File: config.mk
export PLATFORM = ihp-sg13g2
export DESIGN_NAME = alu_seq_flat
export DESIGN_NICKNAME = d
export VERILOG_FILES = /design/src/rtl/alu_pkg.sv /design/src/rtl/alu_seq_if.sv /design/src/rtl/alu_mul_seq.sv /design/src/rtl/alu_seq.sv /design/src/flat_wrapper.sv
export SDC_FILE = /design/constraint.sdc
export NUM_CORES = 1
export LEC_CHECK = 0
export ABC_AREA = 1
export CAP_MARGIN = 0
export CORE_MARGIN = 20
export CORE_UTILIZATION = 50
export DETAILED_ROUTE_END_ITERATION = 12
export DONT_BUFFER_PORTS = 1
export GPL_ROUTABILITY_DRIVEN = 0
export PLACE_DENSITY = 0.74
export SKIP_LAST_GASP = 1
export SLEW_MARGIN = 40
export SYNTH_ARGS = -nofsm -noshare
export SYNTH_HDL_FRONTEND = slang
export SYNTH_HIERARCHICAL = 1
export SYNTH_SLANG_ARGS = --single-unit
File: constraint.sdc
create_clock -name clk -period 1.7 [get_ports clk]
set_input_delay 0.255 -clock clk [delete_from_list [all_inputs] [get_ports clk]]
set_output_delay 0.255 -clock clk [all_outputs]
set_load 0.05 [all_outputs]
File: src/rtl/alu_pkg.sv
// Shared opcode and FSM encodings for the sequential ALU.
package alu_pkg;

  localparam logic [2:0] OP_ADD = 3'b000;
  localparam logic [2:0] OP_SUB = 3'b001;
  localparam logic [2:0] OP_AND = 3'b010;
  localparam logic [2:0] OP_OR  = 3'b011;
  localparam logic [2:0] OP_XOR = 3'b100;
  localparam logic [2:0] OP_CMP = 3'b101;
  localparam logic [2:0] OP_SHL = 3'b110;
  localparam logic [2:0] OP_MUL = 3'b111;

  typedef enum logic [1:0] {
    ST_IDLE = 2'd0,
    ST_EXEC = 2'd1,
    ST_DONE = 2'd2
  } state_e;

endpackage

File: src/rtl/alu_seq_if.sv
// Request/result bundle between the operand source, the ALU and the result consumer.
interface alu_seq_if #(parameter int WIDTH = 8);
  logic             in_valid;
  logic             in_ready;
  logic [2:0]       op;
  logic             use_acc;
  logic [WIDTH-1:0] a;
  logic [WIDTH-1:0] b;
  logic             acc_clr;
  logic             out_valid;
  logic             out_ready;
  logic [WIDTH-1:0] f;
  logic [WIDTH-1:0] f_hi;
  logic             a_bigger;
  logic             b_bigger;
  logic             a_equal_b;
  logic             flag_zero;
  logic             carry_out;
  logic             over_flow;

  modport slave (
    input  in_valid, op, use_acc, a, b, acc_clr, out_ready,
    output in_ready, out_valid, f, f_hi, a_bigger, b_bigger, a_equal_b,
           flag_zero, carry_out, over_flow
  );

  modport master (
    output in_valid, op, use_acc, a, b, acc_clr, out_ready,
    input  in_ready, out_valid, f, f_hi, a_bigger, b_bigger, a_equal_b,
           flag_zero, carry_out, over_flow
  );
endinterface

File: src/rtl/alu_mul_seq.sv
// Shift-add unsigned multiplier: loads on start_i, one partial product per cycle for WIDTH cycles.
// done_o marks the last iteration; prod_o is the product that iteration produces.
module alu_mul_seq #(
  parameter int WIDTH = 8
) (
  input  logic               clk,
  input  logic               rst_n,
  input  logic               start_i,
  input  logic [WIDTH-1:0]   a_i,
  input  logic [WIDTH-1:0]   b_i,
  output logic               done_o,
  output logic [2*WIDTH-1:0] prod_o
);

  localparam int CW = (WIDTH > 1) ? $clog2(WIDTH) : 1;

  logic [CW-1:0]      cnt_q, cnt_d;
  logic               busy_q, busy_d;
  logic [WIDTH-1:0]   mcand_q, mcand_d;
  logic [2*WIDTH-1:0] prod_q, prod_d;
  logic [WIDTH:0]     sum;
  logic [2*WIDTH-1:0] prod_step;

  // Multiplier sits in the low half and shifts out LSB-first as the high half accumulates.
  always_comb begin
    sum       = {1'b0, prod_q[2*WIDTH-1:WIDTH]} + (prod_q[0] ? {1'b0, mcand_q} : '0);
    prod_step = {sum, prod_q[WIDTH-1:1]};
    done_o    = busy_q && (cnt_q == CW'(WIDTH - 1));
    prod_o    = prod_step;
  end

  always_comb begin
    cnt_d   = cnt_q;
    busy_d  = busy_q;
    mcand_d = mcand_q;
    prod_d  = prod_q;
    if (start_i) begin
      busy_d  = 1'b1;
      cnt_d   = '0;
      mcand_d = a_i;
      prod_d  = {{WIDTH{1'b0}}, b_i};
    end else if (busy_q) begin
      prod_d = prod_step;
      if (done_o) begin
        busy_d = 1'b0;
        cnt_d  = '0;
      end else begin
        cnt_d = cnt_q + CW'(1);
      end
    end
  end

  always_ff @(posedge clk or negedge rst_n) begin
    if (!rst_n) begin
      cnt_q   <= '0;
      busy_q  <= 1'b0;
      mcand_q <= '0;
      prod_q  <= '0;
    end else begin
      cnt_q   <= cnt_d;
      busy_q  <= busy_d;
      mcand_q <= mcand_d;
      prod_q  <= prod_d;
    end
  end

endmodule

File: src/rtl/alu_seq.sv
// Handshaked ALU: one op in flight, 1-cycle simple ops, WIDTH-cycle MUL, result held until taken.
// Accumulator chains results; a new op is taken in DONE in the same edge the result is consumed.
module alu_seq
  import alu_pkg::*;
#(
  parameter int WIDTH = 8
) (
  input  logic     clk,
  input  logic     rst_n,
  alu_seq_if.slave bus
);

  localparam int MSB = WIDTH - 1;

  state_e             state_q, state_d;
  logic               load, res_we;
  logic [2:0]         op_q;
  logic [WIDTH-1:0]   a_q, b_q, eff_a;
  logic [WIDTH-1:0]   acc_q, acc_d;
  logic [WIDTH-1:0]   f_q, f_hi_q;
  logic               a_big_q, b_big_q, eq_q, zero_q, cout_q, ovf_q;
  logic [WIDTH:0]     add_w, sub_w;
  logic [WIDTH-1:0]   res_f, res_hi;
  logic               res_c, res_v;
  logic               mul_done;
  logic [2*WIDTH-1:0] mul_prod;

  assign eff_a        = bus.use_acc ? acc_q : bus.a;
  assign bus.in_ready = (state_q == ST_IDLE) || ((state_q == ST_DONE) && bus.out_ready);

  alu_mul_seq #(.WIDTH(WIDTH)) u_mul (
    .clk     (clk),
    .rst_n   (rst_n),
    .start_i (load && (bus.op == OP_MUL)),
    .a_i     (eff_a),
    .b_i     (bus.b),
    .done_o  (mul_done),
    .prod_o  (mul_prod)
  );

  always_comb begin
    state_d = state_q;
    load    = 1'b0;
    res_we  = 1'b0;
    case (state_q)
      ST_IDLE: if (bus.in_valid) begin
        load    = 1'b1;
        state_d = ST_EXEC;
      end
      ST_EXEC: if ((op_q != OP_MUL) || mul_done) begin
        res_we  = 1'b1;
        state_d = ST_DONE;
      end
      ST_DONE: if (bus.out_ready) begin
        load    = bus.in_valid;
        state_d = bus.in_valid ? ST_EXEC : ST_IDLE;
      end
      default: state_d = ST_IDLE;
    endcase
  end

  always_ff @(posedge clk or negedge rst_n) begin
    if (!rst_n) state_q <= ST_IDLE;
    else        state_q <= state_d;
  end

  always_comb begin
    add_w  = {1'b0, a_q} + {1'b0, b_q};
    sub_w  = {1'b0, a_q} - {1'b0, b_q};
    res_f  = '0;
    res_hi = '0;
    res_c  = 1'b0;
    res_v  = 1'b0;
    case (op_q)
      OP_ADD: begin
        res_f = add_w[MSB:0];
        res_c = add_w[WIDTH];
        res_v = (a_q[MSB] == b_q[MSB]) && (res_f[MSB] != a_q[MSB]);
      end
      OP_SUB, OP_CMP: begin
        res_f = sub_w[MSB:0];
        res_c = ~sub_w[WIDTH];
        res_v = (a_q[MSB] != b_q[MSB]) && (res_f[MSB] != a_q[MSB]);
      end
      OP_AND: res_f = a_q & b_q;
      OP_OR:  res_f = a_q | b_q;
      OP_XOR: res_f = a_q ^ b_q;
      OP_SHL: begin
        res_f = {a_q[MSB-1:0], 1'b0};
        res_c = a_q[MSB];
        res_v = a_q[MSB] ^ a_q[MSB-1];
      end
      OP_MUL: begin
        {res_hi, res_f} = mul_prod;
        res_c = |res_hi;
        res_v = |res_hi;
      end
      default: res_f = '0;
    endcase
  end

  // A result write beats a simultaneous clear; CMP never touches the accumulator.
  always_comb begin
    acc_d = acc_q;
    if (res_we && (op_q != OP_CMP)) acc_d = res_f;
    else if (bus.acc_clr)           acc_d = '0;
  end

  always_ff @(posedge clk or negedge rst_n) begin
    if (!rst_n) begin
      op_q    <= OP_ADD;
      a_q     <= '0;
      b_q     <= '0;
      acc_q   <= '0;
      f_q     <= '0;
      f_hi_q  <= '0;
      a_big_q <= 1'b0;
      b_big_q <= 1'b0;
      eq_q    <= 1'b0;
      zero_q  <= 1'b0;
      cout_q  <= 1'b0;
      ovf_q   <= 1'b0;
    end else begin
      acc_q <= acc_d;
      if (load) begin
        op_q <= bus.op;
        a_q  <= eff_a;
        b_q  <= bus.b;
      end
      if (res_we) begin
        f_q     <= res_f;
        f_hi_q  <= res_hi;
        a_big_q <= a_q > b_q;
        b_big_q <= a_q < b_q;
        eq_q    <= a_q == b_q;
        zero_q  <= res_f == '0;
        cout_q  <= res_c;
        ovf_q   <= res_v;
      end
    end
  end

  assign bus.out_valid = (state_q == ST_DONE);
  assign bus.f         = f_q;
  assign bus.f_hi      = f_hi_q;
  assign bus.a_bigger  = a_big_q;
  assign bus.b_bigger  = b_big_q;
  assign bus.a_equal_b = eq_q;
  assign bus.flag_zero = zero_q;
  assign bus.carry_out = cout_q;
  assign bus.over_flow = ovf_q;

endmodule

File: src/flat_wrapper.sv
// flat-port wrapper written by rule: the top's interface ports become plain ports
module alu_seq_flat import alu_pkg::*;
#(
  parameter int WIDTH = 8
)
  (clk, rst_n, bus_in_valid, bus_op, bus_use_acc, bus_a, bus_b, bus_acc_clr, bus_out_ready, bus_in_ready, bus_out_valid, bus_f, bus_f_hi, bus_a_bigger, bus_b_bigger, bus_a_equal_b, bus_flag_zero, bus_carry_out, bus_over_flow);
  alu_seq_if #(.WIDTH(WIDTH)) bus_i ();
  input  logic clk;
  input  logic rst_n;
  input wire logic [$bits(bus_i.in_valid)-1:0] bus_in_valid;
  input wire logic [$bits(bus_i.op)-1:0] bus_op;
  input wire logic [$bits(bus_i.use_acc)-1:0] bus_use_acc;
  input wire logic [$bits(bus_i.a)-1:0] bus_a;
  input wire logic [$bits(bus_i.b)-1:0] bus_b;
  input wire logic [$bits(bus_i.acc_clr)-1:0] bus_acc_clr;
  input wire logic [$bits(bus_i.out_ready)-1:0] bus_out_ready;
  output wire logic [$bits(bus_i.in_ready)-1:0] bus_in_ready;
  output wire logic [$bits(bus_i.out_valid)-1:0] bus_out_valid;
  output wire logic [$bits(bus_i.f)-1:0] bus_f;
  output wire logic [$bits(bus_i.f_hi)-1:0] bus_f_hi;
  output wire logic [$bits(bus_i.a_bigger)-1:0] bus_a_bigger;
  output wire logic [$bits(bus_i.b_bigger)-1:0] bus_b_bigger;
  output wire logic [$bits(bus_i.a_equal_b)-1:0] bus_a_equal_b;
  output wire logic [$bits(bus_i.flag_zero)-1:0] bus_flag_zero;
  output wire logic [$bits(bus_i.carry_out)-1:0] bus_carry_out;
  output wire logic [$bits(bus_i.over_flow)-1:0] bus_over_flow;
  assign bus_i.in_valid = bus_in_valid;
  assign bus_i.op = bus_op;
  assign bus_i.use_acc = bus_use_acc;
  assign bus_i.a = bus_a;
  assign bus_i.b = bus_b;
  assign bus_i.acc_clr = bus_acc_clr;
  assign bus_i.out_ready = bus_out_ready;
  assign bus_in_ready = bus_i.in_ready;
  assign bus_out_valid = bus_i.out_valid;
  assign bus_f = bus_i.f;
  assign bus_f_hi = bus_i.f_hi;
  assign bus_a_bigger = bus_i.a_bigger;
  assign bus_b_bigger = bus_i.b_bigger;
  assign bus_a_equal_b = bus_i.a_equal_b;
  assign bus_flag_zero = bus_i.flag_zero;
  assign bus_carry_out = bus_i.carry_out;
  assign bus_over_flow = bus_i.over_flow;
  alu_seq #(.WIDTH(WIDTH)) u_core (.clk(clk), .rst_n(rst_n), .bus(bus_i));
endmodule
[Yosys cells after proc, flatten, opt, wreduce, memory -nomap -nowiden]
Cells that the tools add are included.
Word-level totals
  bits in latches: 0
  bits in registers: 79
  bits of input ports: 25
  ROM bits: 0
  RAM bits: 0
  memories: 0
  logic and storage cells: 91
  output and inout bits: 24
Operators by class
  reductions and logical operators: 16
  bitwise operators: 5
  magnitude comparators: 2
  $add $sub $neg: 4
  div/mod/pow operators: 0
  equal/unequal tests: 21
  shift-type cells: 0
  multiply operators: 0
  multiplexer cells: 26
Operators by type and width (count)
  case mux 8 bit (7 select lines): 1
  2-to-1 mux 8 bit: 5
  2-to-1 mux 16 bit: 2
  equality test 3 bit, second input constant: 6
  adder 8 x 8 -> 9 bit: 1
  adder 8 x 9 -> 9 bit: 1
  2-to-1 mux 3 bit: 3
  subtractor 8 x 8 -> 9 bit: 1
  bitwise AND 8 bit: 1
  equality test 8 bit: 1
  greater-than comparator 8 bit: 1
  zero test 8 bit: 1
  less-than comparator 8 bit: 1
  2-to-1 mux 1 bit: 8
  OR 8 bit: 1
  case mux 1 bit (4 select lines): 2
  OR reduction 8 bit: 1
  XOR 8 bit: 1
  equality test 3 x 2 -> 1 bit, second input constant: 2
  logical AND 1 bit: 6
  2-to-1 mux 2 bit: 3
  != test 3 bit, second input constant: 2
  case mux 2 bit (3 select lines): 1
  != test 2 bit, second input constant: 2
  16 further kinds: 20

[Depth between registers and ports, before layout]
  depth in word-level cells: 7
  depth in mapped cells: 21
  mapped depth without buffers: 20

[Modules after synthesis]
The synthesis kept the hierarchy.
By module, submodules not included
  alu_seq: seq. area each 2498.4 um^2, cells an instance 421, times used 1, area an instance 5609.8 um^2
  alu_mul_seq: seq. area each 1371.7 um^2, cells an instance 168, times used 1, area an instance 2683.5 um^2

[Least setup slack after synthesis]
OpenSTA, ideal clock, no wires.
  path kind: register -> register
  start point: reg u_core.u_mul.prod_q[0]
  end point: reg u_core.cout_q, in the netlist u_core/bus.carry_out
  data arrival time: 1.614 ns
  setup time: 0.126 ns
  clock period less this slack: 1.740 ns
  stages on the path, launching flop included: 22
  required time: 1.574 ns
  setup slack: -0.040 ns
  path buffers: 1
  cells stage by stage: dfrbpq_1 -> buf_8 -> nand3_1 -> o21ai_1 -> nand2_1 -> nand2_2 -> nand2_2 -> nand2_2 -> nand2_2 -> nand2_2 -> nand2_2 -> nand2_2 -> nand2_2 -> nand2_2 -> nand2_2 -> and2_1 -> nor4_1 -> nand2_1 -> a21oi_1 -> o21ai_1 -> a21oi_1 -> a22oi_1
Between the ends
  word-level cells in the longest chain between the ends: 4
Ends and longest elaborated chain
  from (decl): RTL line alu_mul_seq.sv:20  | logic [2*WIDTH-1:0] prod_q, prod_d;
  from (signal assigned): RTL line alu_mul_seq.sv:63  | prod_q <= prod_d;
  2-to-1 mux 8 bit: RTL line alu_mul_seq.sv:26  | sum = {1'b0, prod_q[2*WIDTH-1:WIDTH]} + (prod_q[0] ? {1'b0, mcand_q} : '0);
  adder 8 x 9 -> 9 bit: RTL line alu_mul_seq.sv:26
  named net u_core.mul_prod[14]: RTL line alu_seq.sv:26  | logic [2*WIDTH-1:0] mul_prod;
  OR reduction 8 bit: RTL line alu_seq.sv:95  | res_c = |res_hi;
  case mux 1 bit (4 select lines): RTL line alu_seq.sv:74  | case (op_q)
  to (signal assigned): RTL line alu_seq.sv:137  | cout_q <= res_c;
  to (decl): RTL line alu_seq.sv:21  | logic a_big_q, b_big_q, eq_q, zero_q, cout_q, ovf_q;
The timed path passes the listed nets, and every way through them passes these cells.
A chain may end at the register's enable or synchronous reset.

[Final worst setup path]
Ends and elaborated chain as after synthesis.

==> qor.csv <==
stage,metric,value,unit
placed_design,setup slack at placement,-0.1377,ns
global_route,GRT Total Usage,8.083,%
placed_design,placed wire-length estimate,12960,um
worst_setup_path,worst reg2reg setup slack,-0.10,ns
final_layout,area delta synth->final,9.232,%
placed_design,Placement Cell Area,8504,um2
drt,Metal4 WL,629,um
worst_setup_path,highest net fanout along the worst path,5,
drt,routed wirelength normalized by instance count,25.79,um
synth,share of synthesized area occupied by flip-flops and latches,46.67,%
synth,count of different cell masters after synthesis,32,
worst_setup_path,crit path from,u_core/u_mul/prod_q[0]$_DFFE_PN0P_,
synth,post-synthesis sequential element count,79,
final_layout,post-route cell area,9059,um2
global_route,largest net degree at the start of global routing,80,
power,largest vdd supply drop,0.01757,V
worst_setup_path,cells traversed along the worst timing path,buf_8 -> nand3_1 -> buf_1 -> buf_1 -> nand2_2 -> nand2_2 -> nand2_2 -> nand2_2 -> nand2_2 -> nand2_2 -> nand2_2 -> nand2_2 -> nand2_2 -> nand2_2 -> and2_1 -> nor4_2 -> nand2_2 -> a21oi_2 -> o21ai_1 -> a21oi_1 -> a22oi_1,
drt,DRC violation count after routing,0,
clock_tree,maximum count of clock buffers along a single path,2,
timing,unrepaired setup endpoints after global routing,yes,
drt,Metal3 routed WL,7479,um
drt,"antenna viol nets, final",0,
drt,wire length on Metal2,8746,um
clock_tree,CTS Root Buffer Type,sg13g2_buf_4,
timing,clock skew,0.005478,ns
drt,wire length after detailed routing,16870,um
synth,post-synthesis instance area,8294,um2
worst_setup_path,critical-path cell with the highest stage delay,sg13g2_dfrbpq_2,
floorplan,Std-Cell Core Area,15990,um2
timing,final number of setup-violating endpoints,2,
worst_setup_path,dominant cell type by count on the critical path,sg13g2_nand2_2,
synth,number of warnings issued by yosys,5,
global_route,number of global-route vias before repair,4065,
timing,Slew Limit Headroom,81.11,%
timing,transition at the pin with the smallest max-transition slack,0.4735,ns
worst_setup_path,critical path required time,1.91,ns
worst_setup_path,type of element capturing the critical path,register,
worst_setup_path,kind of start point of the critical path,register,
timing,pins over their fanout limit,1,
timing,setup TNS,-0.1947,ns
worst_setup_path,"delay-heaviest family, CP",simple AND/OR/NAND/NOR gates,
drt,Pre-antenna DRT Iters,4,
worst_setup_path,Crit path buffers/inverters,3,
min_path,type of the most critical hold path,in -> async,
worst_setup_path,R2R depth,21,
global_route,grt ovf,0,
timing,"Hold Violations, Final",0,
run_status,violations in the final reports,"fanout limit, setup timing",
clock_tree,clock input transition at the sequential cells of the worst setup and hold paths,0.03,ns
timing,Max Clock Freq,555.0,MHz
power,PwrDens,841.0,nW/um2
final_layout,number of diodes,0,
worst_setup_path,"Arr. time, crit path",2.01,ns
floorplan,die area,28490,um2
clock_tree,CTS sink cnt,79,
final_layout,share of post-route cells with drive strength above 1,10.70,%
timing,worst-case setup margin in the final layout,-0.1019,ns
worst_setup_path,Worst path max stage delay,0.21,ns
timing,Min Hold Slack,0.03060,ns
timing,"Slew Viols, Final",0,
synth,Syn Nets,614,
timing,min cycle time layout,1.802,ns
global_route,number of antenna violations at the first check in global routing,0,
final_layout,"commonest cells after routing, fill and taps aside","sg13g2_nand2_1 (111), sg13g2_dfrbpq_1 (77), sg13g2_buf_1 (66)",
synth,instance count of the mapped netlist,589,
floorplan,number of standard-cell rows in the floorplan,33,
clock_tree,Skew-Pair Late Insertion Delay,0.34,ns
timing,portion of the clock cycle consumed by the worst path in the final layout,106.0,%
drt,post-detailed-route via-to-cell ratio,6.416,
worst_setup_path,Critical Setup Path Class,reg -> reg,
floorplan,initial core utilization,51.88,%
final_layout,"most common cell after layout, fill and taps aside",sg13g2_nand2_1,
power,leakage power total,0.4780,uW
drt,via count of the routed design,4196,
global_route,wire length of the first global-routing pass,26410,um
synth,"Avg Cell Area, Syn",14.08,um2
floorplan,boundary pin count,49,
worst_setup_path,reg-to-reg critical path startpoint,u_core/u_mul/prod_q[0]$_DFFE_PN0P_,
drt,initial detailed-routing violation count,185,
floorplan,Horiz. Die Dim,168.8,um
clock_tree,TritonCTS clock tree,built,
floorplan,die height,168.8,um
placed_design,# port buffers,0,
clock_tree,number of levels the H-tree was split into,4,
clock_tree,cts bufs inserted,17,
final_layout,Final nets,680,
floorplan,n_taps,0,
job,maxcap violations,0,
worst_setup_path,Crit Reg-Reg Endpoint,u_core/bus.carry_out$_DFFE_PN0P_,
run_status,result of the run,"finished, violations left",
[metrics by stage]
stage / cells / total power (uW) / utilization [%]
after floorplan: 589 / 5659 / -
after global placement: 621 / 6214 / 53.19
after detailed placement: 621 / 6317 / 53.19
after CTS: 646 / 7533 / 56.03
after global routing: 654 / 8029 / 56.67
final: 654 / 7619 / 56.67
[power by group]
group	switching [uW]	total, uW	internal (uW)
sequential	604	4020	3420
combinational	1530	2410	883
clock	475	1190	711
[worst register-to-register path: cells and delay by family (launching register included)]
family,cells,stage delay [ns]
simple gates,14,0.94
compound gates,4,0.29
flops,1,0.21
buf+inv,3,0.24
[worst max-delay path by stage]
| stage | endpoint | slack (ns) | depth (start not counted) |
|---|---|---|---|
| floorplan | u_core/bus.carry_out$_DFFE_PN0P_ | -0.009 | 21 |
| global placement | u_core/bus.carry_out$_DFFE_PN0P_ | -0.005 | 20 |
| detailed placement | u_core/bus.carry_out$_DFFE_PN0P_ | -0.14 | 20 |
| CTS | u_core/bus.carry_out$_DFFE_PN0P_ | -0.04 | 21 |
| global route | u_core/bus.over_flow$_DFFE_PN0P_ | -0.24 | 20 |
| finish | u_core/bus.carry_out$_DFFE_PN0P_ | -0.10 | 21 |
[what timing repair did]
action                                 CTS  global route
endpoints found under the hold margin    0             0
hold buffers                             0             0
setup endpoints to repair                2             4
setup buffers                            7             8
pin swaps                                3             9
gates resized for setup                  2             8
[routing by layer]
| metal | vias to the layer above | GRT usage (%) | share of wire (%) |
|---|---|---|---|
| Metal5 | - | 0 | 0.065 |
| Metal3 | 147 | 12.51 | 44 |
| Metal2 | 1941 | 20.79 | 52 |
| Metal1 | 2106 | - | - |
| Metal4 | 2 | 0.01606 | 3.7 |
[cell type report]
| class | instances | area, um2 |
|---|---|---|
| multi-input cells | 420 | 3881 |
| repair buffers | 69 | 526.2 |
| flip-flops and latches | 79 | 3874 |
| clock buffers | 17 | 391.9 |
| clock inverters | 1 | 5.443 |
| inverters | 68 | 381.0 |
| fillers | 879 | 6927 |
[logic make-up (layout without fill, tap and decap cells)]
logic type	after synthesis	count (layout)	share of synthesized area [%]
and+or+nand+nor	297	297	29.78
AOI/OAI and AO/OA	95	95	10.83
buffers and inverters	90	155	7.132
DFF	79	79	46.67
muxes	16	16	3.500
xor gates and xnor gates	12	12	2.100
[synth_stat cells]
cell,number,area share [%]
sg13g2_nand2_1,114,10
sg13g2_mux2_1,16,3.5
sg13g2_buf_1,16,1.4
sg13g2_nor2_2,4,0.53
sg13g2_nor4_1,6,0.79
sg13g2_nor3_1,11,1.2
sg13g2_buf_8,2,0.57
sg13g2_a221oi_1,1,0.18
sg13g2_buf_4,2,0.35
sg13g2_nand2_2,26,3.4
sg13g2_a21oi_2,2,0.35
sg13g2_buf_2,2,0.22
sg13g2_and2_1,1,0.11
sg13g2_and3_1,1,0.15
sg13g2_a21oi_1,40,4.4
sg13g2_inv_1,64,4.2
sg13g2_nand3_1,45,4.9
sg13g2_nor2_1,66,5.8
sg13g2_dfrbpq_1,79,47
sg13g2_nor3_2,2,0.39
sg13g2_xnor2_1,6,1.1
sg13g2_nor2b_1,11,1.2
sg13g2_nand2b_1,5,0.55
sg13g2_inv_4,1,0.13
sg13g2_nor4_2,1,0.26
sg13g2_o21ai_1,42,4.6
sg13g2_nand4_1,3,0.39
sg13g2_inv_2,3,0.26
sg13g2_a22oi_1,9,1.2
sg13g2_or2_1,1,0.11
sg13g2_xor2_1,6,1.1
sg13g2_a21o_1,1,0.15
[flip-flops by register name, summed over array words and instances, names as in the netlist, 2 cells and up]
signal,flops
u_core/u_mul/mcand_q,8
u_core/acc_q,8
u_core/bus.f,8
u_core/bus.f_hi,8
u_core/u_mul/prod_q,16
u_core/u_mul/cnt_q,3
u_core/b_q,8
u_core/state_q,2
u_core/a_q,8
u_core/op_q,3
(Power assumes the default switching activity.)
